### config.mk
export PLATFORM = ihp-sg13g2
export DESIGN_NAME = mem_port_arbiter
export DESIGN_NICKNAME = d
export VERILOG_FILES = /design/src/rtl/mem_port_arbiter.sv
export SDC_FILE = /design/constraint.sdc
export NUM_CORES = 1
export LEC_CHECK = 0
export BUFFER_PORTS_ARGS = -buffer_cell sg13g2_buf_2
export CAP_MARGIN = 5
export CORE_MARGIN = 20
export CORE_UTILIZATION = 49
export DETAILED_ROUTE_END_ITERATION = 7
export PLACE_DENSITY = 0.91
export SETUP_SLACK_MARGIN = 0.1
export SKIP_LAST_GASP = 1
export SLEW_MARGIN = 25
export SYNTH_ARGS = -nofsm -noshare
export SYNTH_HDL_FRONTEND = slang
export SYNTH_SLANG_ARGS = --single-unit
export TNS_END_PERCENT = 30
### constraint.sdc
create_clock -name clk -period 1.8 [get_ports clk]
set_input_delay 0.36 -clock clk [delete_from_list [all_inputs] [get_ports clk]]
set_output_delay 0.36 -clock clk [all_outputs]
set_load 0.02 [all_outputs]
### src/rtl/mem_port_arbiter.sv
// mem_port_arbiter: shares one clocked RAM command port between the CPU (C) and a
// peripheral master (P); CPU has priority, P is forced through after STARVE_LIMIT losses.
`default_nettype none

module mem_port_arbiter #(
    parameter int WIDTH         = 16,
    parameter int RAM_ADDR_BITS = 16,
    parameter int STARVE_LIMIT  = 4
) (
    input  logic                     clk,
    input  logic                     rst,
    input  logic                     c_req,
    input  logic                     c_we,
    input  logic [RAM_ADDR_BITS-1:0] c_adr,
    input  logic [WIDTH-1:0]         c_wdata,
    output logic                     c_gnt,
    output logic                     c_rvalid,
    output logic [WIDTH-1:0]         c_rdata,
    input  logic                     p_req,
    input  logic                     p_we,
    input  logic [RAM_ADDR_BITS-1:0] p_adr,
    input  logic [WIDTH-1:0]         p_wdata,
    output logic                     p_gnt,
    output logic                     p_rvalid,
    output logic [WIDTH-1:0]         p_rdata,
    output logic                     en,
    output logic                     memwrite,
    output logic                     memread,
    output logic [RAM_ADDR_BITS-1:0] adr,
    output logic [WIDTH-1:0]         writedata,
    input  logic [WIDTH-1:0]         memdata
);

    localparam logic [1:0] S_IDLE   = 2'd0;
    localparam logic [1:0] S_SERVE  = 2'd1;
    localparam logic [1:0] S_RDWAIT = 2'd2;

    localparam logic [3:0] STARVE_MAX = 4'(STARVE_LIMIT);

    logic [1:0]               state_q, state_d;
    logic                     own_q, own_d;       // 0 = C, 1 = P
    logic [3:0]               starve_q, starve_d;
    logic                     we_q, we_d;
    logic [RAM_ADDR_BITS-1:0] adr_q, adr_d;
    logic [WIDTH-1:0]         wdata_q, wdata_d;
    logic                     p_win;

    assign p_win = p_req & (~c_req | (starve_q == STARVE_MAX));

    always_comb begin
        state_d  = state_q;
        own_d    = own_q;
        starve_d = starve_q;
        we_d     = we_q;
        adr_d    = adr_q;
        wdata_d  = wdata_q;
        case (state_q)
            S_IDLE: begin
                if (!p_req) begin
                    starve_d = '0;
                end
                if (c_req || p_req) begin
                    state_d = S_SERVE;
                    own_d   = p_win;
                    if (p_win) begin
                        we_d     = p_we;
                        adr_d    = p_adr;
                        wdata_d  = p_wdata;
                        starve_d = '0;
                    end else begin
                        we_d    = c_we;
                        adr_d   = c_adr;
                        wdata_d = c_wdata;
                        // Count only losses that actually kept P waiting.
                        if (p_req && (starve_q != STARVE_MAX)) begin
                            starve_d = starve_q + 4'd1;
                        end
                    end
                end
            end
            S_SERVE: begin
                state_d = we_q ? S_IDLE : S_RDWAIT;
            end
            default: begin
                state_d = S_IDLE;
            end
        endcase
    end

    always_ff @(posedge clk or negedge rst) begin
        if (!rst) begin
            state_q  <= S_IDLE;
            own_q    <= 1'b0;
            starve_q <= '0;
            we_q     <= 1'b0;
            adr_q    <= '0;
            wdata_q  <= '0;
        end else begin
            state_q  <= state_d;
            own_q    <= own_d;
            starve_q <= starve_d;
            we_q     <= we_d;
            adr_q    <= adr_d;
            wdata_q  <= wdata_d;
        end
    end

    // All strobes decode purely from registers so the RAM sees no glitches.
    assign en        = (state_q == S_SERVE);
    assign memwrite  = en & we_q;
    assign memread   = en & ~we_q;
    assign adr       = adr_q;
    assign writedata = wdata_q;

    assign c_gnt     = en & ~own_q;
    assign p_gnt     = en & own_q;
    assign c_rvalid  = (state_q == S_RDWAIT) & ~own_q;
    assign p_rvalid  = (state_q == S_RDWAIT) & own_q;
    assign c_rdata   = memdata;
    assign p_rdata   = memdata;

endmodule

`default_nettype wire

==> reports/results.ini, run 1 <==
[run_status]
outcome=finished, final reports clean

[place]
dp_hpwl_um=8850
portBuffers=108
place.gp.congestion=0.561

[clocking]
cts_hold_buffers=0
clk_latency_ns=0.22
cts_tree=built
cts_buffers=9
cts_sinks=40
clk_pin_slew_ns=0.04
h-tree-depth=3
post-cts-setup-buffer-count=0
root_buffer=buf_4
ctsResizeCount=0
clk_path_buf_depth=2

[power_and_ir_drop]
pwr-share-clk=0.100
vdd_drop_max_uv=8710
p_int_w=0.00247
switching_share=0.318
combPwrFrac=0.371
p_switching_w=0.00115
power_density_nw_per_um2=704
power.leakage_nw=239
pwr-share-seq=0.529

[synthesis]
yosysTopAreaCellShare=0.456
synth_cell_types=20
yosysMostFrequentCell=dfrbpq_1
ys_warn_count=1
synth_top_area_cell=dfrbpq_1
synth_ff_type=dfrbpq_1
syn_area_um2=4300
yosysSeqAreaShare=0.456
synth.avg_cell_area_um2=14.2
syn_inst=303
ys_top_cells_by_count=dfrbpq_1 (40), buf_1 (39), inv_1 (38), o21ai_1 (38), a21oi_1 (35)
syn-num-nets=389
ys_seq_elements=40
ys_top_cells_by_area=dfrbpq_1 (46%), a22oi_1 (8.3%), o21ai_1 (8.0%)

[worst_setup_path]
crit_path_start_kind=register
cp.arrival_ns=1.38
worst_setup_path_end_kind=register
critPathRequiredTime_ns=1.89
critical_path_peak_fanout=8
crit_type=register to register

[worst_hold_path]
hp-class=register to register

[global_route]
track_usage=0.0816
antenna_found_initial=0
grt_max_degree=9
grt_pass1_vias=2367
overflow=0
grt_pass1_wl_um=15900

[sta]
clock.fmax_ghz=0.778
worst_slew_pin_slew_ns=0.224
drv_slew=0
drv_fanout=0
post-route-period-util=0.714
slew_headroom=0.911
final.setup.tns_ns=0
hold_viol_final=0
hold_ws_ns=0.278
rsz0062_at_grt=no
timing.final.crit_period_ns=1.29
setup_viol=0
clock_skew_ns=0.00358

[final_layout]
drive_gt1_frac=0.305
fin_nets=491
diodes=0
fin_util=0.609
area_growth_pct=19.7

[floorplan]
ioPinCount=157
n_tap_cell=0
start_util=0.509
rows=24
core-area_um2=8450
dieWidth_um=134
fp.dieArea_um2=17900
die_h_um=134

[routing]
num_vias=2390
routed_via_density=5.93
finalWirelength_um=10500
drtIter0Drc=210
postRouteAntennaNets=0
drc=0
routedWlPerCell_um=26.1
first_pass_iters=4

[run]
cap_violations=0

-- layout by cell type, fill, tap and decap left out, drive strengths merged --
master  Yosys  final
a21oi      36     36
and2       33     33
nand2b      2      2
inv        39     39
nand2      10     10
nor2        6      6
nor3        4      4
nor2b       1      1
nand3       2      2
dfrbpq     40     40
a22oi      33     33
o21ai      38     38
a21o        2      2
buf        55    155
or2         2      2
-- worst max-delay path: stages, from the launching register on --
cell and delay (ns):
dfrbpq_1 0.22, nor2b_1 0.16, a21o_1 0.24, buf_2 0.17, buf_1 0.18, a21oi_1 0.10, a22oi_1 0.09
-- sequential cells by signal, summed over array words and instances (netlist names) --
register	count
own_q	1
we_q	1
state_q	2
writedata	16
starve_q	4
adr	16
-- cells by family (layout without fill, tap and decap cells) --
logic type,after synthesis,count (layout),share of synthesized area
AOI/OAI and AO/OA,109,109,0.247
and+or+nand+nor,60,60,0.120
DFF,40,40,0.456
buffers and inverters,94,194,0.177
-- routing by layer --
metal | track usage | vias to the layer above | routed length (um)
Metal1 | - | 1210 | -
Metal2 | 0.225 | 1077 | 5660
Metal3 | 0.115 | 103 | 4300
Metal4 | 0.00107 | 0 | 568
Metal5 | 0 | - | 0
-- area by class of cell --
type	instances	area [um^2]
sequential	40	1960
fill	450	3300
timing repair buffer	146	1260
clock buffer	9	131
multi-input combinational	169	1580
inverter	39	214
-- final timing paths --
check                                end  slack (ns)  cells after the start   startpoint
min reg2reg                   state_q[1]        0.28                      1         we_q
max in group asynchronous        adr[11]        0.90                      3          rst
min in group asynchronous   writedata[8]        0.37                      1          rst
max reg2reg                writedata[12]        0.51                      6  starve_q[2]
min                           state_q[1]        0.28                      1         we_q
max                        writedata[12]        0.51                      6  starve_q[2]
-- power groups by stage --
stage | registers, W | clock network, W | logic [W]
after floorplan | 0.00209 | 0 | 0.000741
after global placement | 0.00191 | 0 | 0.00129
after detailed placement | 0.00193 | 0 | 0.00134
after CTS | 0.00192 | 0.000376 | 0.00135
after global routing | 0.00195 | 0.000409 | 0.00148
final | 0.00191 | 0.000363 | 0.00134
-- through the flow --
stage               setup slack, ns  cells  cell area (um^2)  power, W
floorplan                     0.748    303              4300   0.00283
global placement              0.492    394              5010   0.00320
detailed placement            0.453    394              5010   0.00327
CTS                           0.519    403              5140   0.00365
global route                  0.395    403              5140   0.00384
finish                        0.515    403              5140   0.00362
Power figures use the tool's default switching activity.
==> run 2, diff against run 1 <==
Settings changed: CORE_UTILIZATION 49 to 41, PLACE_DENSITY 0.91 to 0.81.
Clock period 1.8 ns to 1 ns, I/O delays scaled along.
==> reports/results.ini, run 2 (synthesis results as in run 1) <==
[place]
portBuffers=108  ; unchanged
pre_cts_ws_ns=-0.0576  ; -0.511 ns
dp_cells=409  ; +3.8%
place.gp.congestion=0.563  ; +0.46%
dp_hpwl_um=8920  ; +0.85%

[routing]
drtIter0Drc=131  ; -38%
num_vias=2440  ; +2.1%
routed_via_density=5.67  ; -4.3%
drc=0  ; unchanged
finalWirelength_um=11100  ; +5.4%
postRouteAntennaNets=0  ; unchanged
routedWlPerCell_um=25.8  ; -1.2%
first_pass_iters=4  ; unchanged

[sta]
hold_viol_final=0  ; unchanged
clock.fmax_ghz=1.05  ; +35%
worst_slew_pin_slew_ns=0.225  ; +0.00108 ns
slew_headroom=0.910  ; about the same
finalWorstSetupSlack_ns=0.0509  ; -0.464 ns
setup_viol=0  ; unchanged
drv_slew=0  ; unchanged
clock_skew_ns=0.00372  ; +0.000142 ns
post-route-period-util=0.949  ; +0.235
rsz0062_at_grt=yes
drv_fanout=0  ; unchanged
timing.final.crit_period_ns=0.949  ; -0.336 ns

[power_and_ir_drop]
p_switching_w=0.00227  ; +97%
power_density_nw_per_um2=1250  ; +77%
p_int_w=0.00505  ; +100%
pwr-share-seq=0.470  ; -0.059
combPwrFrac=0.439  ; +0.068
pwr-share-clk=0.092  ; -0.008
power.leakage_nw=303  ; +27%
vdd_drop_max_uv=12300  ; +42%
switching_share=0.310  ; -0.00791

[clocking]
root_buffer=buf_4
clk_latency_ns=0.22  ; about the same
cts_hold_buffers=0  ; unchanged
cts_tree=built
cts_sinks=40  ; unchanged
clk_path_buf_depth=2  ; unchanged
clk_pin_slew_ns=0.04  ; about the same
h-tree-depth=3  ; unchanged
cts_buffers=9  ; unchanged

[worst_setup_path]
cp_num_buf_inv=2  ; unchanged
critPathRequiredTime_ns=1.10  ; -0.79 ns
cp.arrival_ns=1.05  ; -0.33 ns
worst_setup_path_end_kind=register
r2r_cells=6  ; unchanged
timing.critical_path.to=writedata[14]
rrSetupSlack_ns=0.05  ; -0.46 ns
critPathSlowestCell=dfrbpq_2
path_cells=or2_1 -> a21o_1 -> buf_8 -> buf_4 -> a21oi_1 -> a22oi_1
cp.depth=6  ; unchanged
critPathTopFamily=compound AO/OA/AOI/OAI gates
max_stage_delay_ns=0.20  ; -0.04 ns
critical_path_peak_fanout=8  ; unchanged
crit_path_start_kind=register
crit_type=register to register
crit_start=state_q[0]
reg2reg_from=state_q[0]
reg2reg_to=writedata[14]

[final_layout]
layout_commonest_cell=buf_2
final_cell_count_no_fill=430  ; +6.7%
final_cell_mix=buf_2 (113), o21ai_1 (38), inv_1 (37), dfrbpq_1 (37), buf_1 (37)
fillers=552  ; +23%
fin_nets=518  ; +5.5%
area_growth_pct=36.8
seq_area_um2=1970  ; +0.28%
drive_gt1_frac=0.407  ; +0.102
multi_input_area_um2=1690  ; +7.4%
diodes=0  ; unchanged

[worst_hold_path]
hp-class=input pin to register
min_from=c_wdata[2]

[floorplan]
start_util=0.430  ; -0.0790
n_tap_cell=0  ; unchanged
rows=26  ; +8.3%
core-area_um2=10000  ; +18%
fp.dieArea_um2=20300  ; +13%
ioPinCount=157  ; unchanged
die_h_um=142  ; +6.5%
dieWidth_um=142  ; +6.5%

[global_route]
overflow=0  ; unchanged
grtUsagemetal4=0.00187  ; +0.000798
metal2_usage=0.179  ; -0.0461
antenna_found_initial=0  ; unchanged
grt_max_degree=9  ; unchanged
track_usage=0.0741  ; -0.00748
busiest_layer=Metal2
use_metal3=0.122  ; +0.00728
grt_pass1_wl_um=16400  ; +3.3%
grt_pass1_vias=2491  ; +5.2%

[run]
cap_violations=0  ; unchanged

[run_status]
outcome=finished, final reports clean

==> run 2: what timing repair did <==
| action | in CTS | in global routing |
|---|---|---|
| cloned | 0 | 0 |
| pin swaps | 7 | 7 |
| gates resized for setup | 37 | 19 |
| setup buffers | 7 | 5 |
| endpoints found under the setup margin | 40 | 45 |
==> run 2: worst min-delay path by stage <==
stage	to	slack [ns]	depth (start not counted)
2_1_floorplan	state_q[1]	0.25	1
3_3_place_gp	state_q[1]	0.27	1
3_5_place_dp	state_q[1]	0.28	1
4_1_cts	writedata[2]	0.14	3
5_1_grt	adr[12]	0.14	3
6_report	writedata[2]	0.15	3
==> run 2: layout make-up <==
class | instances | area share
flip-flops and latches | 40 | 0.334
clock buffers | 9 | 0.0222
inverters | 39 | 0.0367
multi-input cells | 169 | 0.288
repair buffers | 173 | 0.319
==> run 2: per-layer routing <==
layer	up-vias	share of wire	wire [um]
Metal5	-	0	0
Metal4	0	0.027	296
Metal1	1267	-	-
Metal3	64	0.46	5120
Metal2	1109	0.51	5680
==> run 2: worst reg2reg max path, stage by stage, from the launching register on <==
cell	delay [ns]
dfrbpq_2	0.20
or2_1	0.13
a21o_1	0.16
buf_8	0.11
buf_4	0.10
a21oi_1	0.08
a22oi_1	0.06
==> run 2: power by group through the flow <==
stage | registers (W) | clock network [W] | logic [W]
3_3_place_gp | 0.00343 | 0 | 0.00256
3_5_place_dp | 0.00345 | 0 | 0.00266
4_1_cts | 0.00344 | 0.000690 | 0.00295
6_report | 0.00344 | 0.000671 | 0.00321
2_1_floorplan | 0.00376 | 0 | 0.00152
5_1_grt | 0.00349 | 0.000749 | 0.00347
==> run 2: through the flow <==
step           power (W)  hold WS, ns  instance area, um^2   util   TNS, ns
2_1_floorplan    0.00528        0.246                 4380      -         0
3_3_place_gp     0.00600        0.268                 5270  0.527         0
3_5_place_dp     0.00610        0.277                 5270  0.527    -0.210
4_1_cts          0.00708        0.138                 5700  0.570         0
5_1_grt          0.00770        0.137                 5880  0.588  -0.00593
6_report         0.00732        0.151                 5880  0.588         0
==> run 3, diff against run 2 <==
Settings changed: BUFFER_PORTS_ARGS -buffer_cell sg13g2_buf_2 to -buffer_cell sg13g2_buf_4.
==> reports/results.ini, run 3 (synthesis results as in run 1) <==
[run_status]
outcome=finished, final reports clean

[clocking]
h-tree-depth=3  ; unchanged
cts_tree=built
clk_path_buf_depth=2  ; unchanged
root_buffer=buf_4
cts_hold_buffers=0  ; unchanged
clk_pin_slew_ns=0.04  ; about the same
cts_buffers=9  ; unchanged
clk_latency_ns=0.22  ; about the same
cts_sinks=40  ; unchanged

[sta]
timing.final.crit_period_ns=1.00  ; +0.0507 ns
post-route-period-util=1.00  ; +0.0507
worst_slew_pin_slew_ns=0.242  ; +0.0170 ns
clock.fmax_ghz=1.00  ; -5.1%
slew_headroom=0.903  ; -0.00676
drv_slew=0  ; unchanged
rsz0062_at_grt=yes
drv_fanout=0  ; unchanged
hold_viol_final=0  ; unchanged
clock_skew_ns=0.00436  ; +0.000632 ns
setup_viol=0  ; unchanged

[run]
cap_violations=0  ; unchanged

[place]
dp_hpwl_um=8890  ; -0.33%
dp_cells=405  ; -0.98%
dpl_cell_area_um2=5830  ; +10%
portBuffers=108  ; unchanged
place.gp.congestion=0.563  ; about the same

[power_and_ir_drop]
power_density_nw_per_um2=1190  ; -4.5%
power.leakage_nw=288  ; -4.8%
vdd_drop_max_uv=12700  ; +2.9%

[worst_setup_path]
cp.arrival_ns=0.80  ; -0.25 ns
crit_type=register to primary output
worst_setup_path_end_kind=primary output
max_stage_delay_ns=0.18  ; -0.02 ns
crit_path_start_kind=register
critPathRequiredTime_ns=0.80  ; -0.30 ns
critical_path_peak_fanout=6  ; -2
critPathSlowestCell=dfrbpq_1
path_cells=buf_2 -> nand2_2 -> nor2_2 -> buf_8

[final_layout]
fin_nets=517  ; -0.19%
drive_gt1_frac=0.375  ; -0.0317
layout_commonest_cell=buf_4
fin_util=0.632  ; +0.0439
final_area_um2=6320  ; +7.5%
area_growth_pct=47.0
final_cell_count_no_fill=429  ; -0.23%
final_cell_mix=buf_4 (118), buf_1 (40), o21ai_1 (38), dfrbpq_1 (38), inv_1 (36)
diodes=0  ; unchanged

[routing]
num_vias=2412  ; -1.1%
drtIter0Drc=145  ; +11%
postRouteAntennaNets=0  ; unchanged
wl_metal4_um=250  ; -16%
first_pass_iters=4  ; unchanged
wl_metal2_um=5860  ; +3.1%
routedWlPerCell_um=26.2  ; +1.5%
drc=0  ; unchanged
routed_via_density=5.62  ; -0.92%
wl_metal3_um=5130  ; +0.16%
finalWirelength_um=11200  ; +1.3%

[floorplan]
core-area_um2=10000  ; unchanged
rows=26  ; unchanged
start_util=0.430  ; unchanged
dieWidth_um=142  ; unchanged
n_tap_cell=0  ; unchanged
fp.dieArea_um2=20300  ; unchanged
ioPinCount=157  ; unchanged
die_h_um=142  ; unchanged

[global_route]
grt_pass1_wl_um=16000  ; -2.3%
grt_max_degree=9  ; unchanged
grt_pass1_vias=2449  ; -1.7%
track_usage=0.0728  ; -0.00127
overflow=0  ; unchanged
antenna_found_initial=0  ; unchanged

[worst_hold_path]
hp-class=input pin to register

run 3: power breakdown:
group          internal (W)  switching [W]  total [W]
registers           0.00317       0.000280    0.00345
clock network      0.000330       0.000354   0.000684
logic               0.00176        0.00162    0.00338
run 3: final cells by class:
cell class	count	area (um^2)
timing repair buffer	172	2360
inverter	39	221
fill	511	3680
multi-input combinational	169	1640
sequential	40	1960
clock buffer	9	131
run 3: critical path: cells and delay by family, from the launching register on:
family	cells	cell delay, ns
AND/OR/NAND/NOR	2	0.21
buffers and inverters	2	0.18
flip-flops	1	0.18
run 3: metrics by stage:
| stage | setup slack (ns) | hold WS, ns | total power, W | setup TNS (ns) |
|---|---|---|---|---|
| floorplan | 0.0917 | 0.246 | 0.00528 | 0 |
| detailed placement | -0.0173 | 0.255 | 0.00643 | -0.0520 |
| finish | 0.000265 | 0.144 | 0.00752 | 0 |
| CTS | 0.0131 | 0.134 | 0.00729 | 0 |
| global route | -0.0779 | 0.124 | 0.00788 | -0.523 |
| global placement | 0.0211 | 0.255 | 0.00634 | 0 |
run 3: metal layers:
layer   part of all wire  GRT usage  up-vias
Metal1                 -          -     1264
Metal2              0.52      0.176     1095
Metal3              0.46      0.120       53
Metal4             0.022    0.00140        0
Metal5                 0          0        -
run 3: repair_timing:
item	4_1_cts	5_1_grt
gates resized for setup	23	20
pin swaps	2	4
setup buffers	5	10
endpoints found under the setup margin	41	45
hold endpoints to repair	0	0
run 3: path summary, 6_finish.rpt:
kind / cells after the start / startpoint / end / slack (ns)
max: 4 / state_q[0] / c_gnt / 0.0003
min: 3 / c_req / starve_q[1] / 0.14
max reg2reg: 5 / starve_q[2] / starve_q[2] / 0.01
min reg2reg: 1 / we_q / state_q[1] / 0.28
max in group asynchronous: 2 / rst / writedata[9] / 0.50
min in group asynchronous: 1 / rst / writedata[10] / 0.19
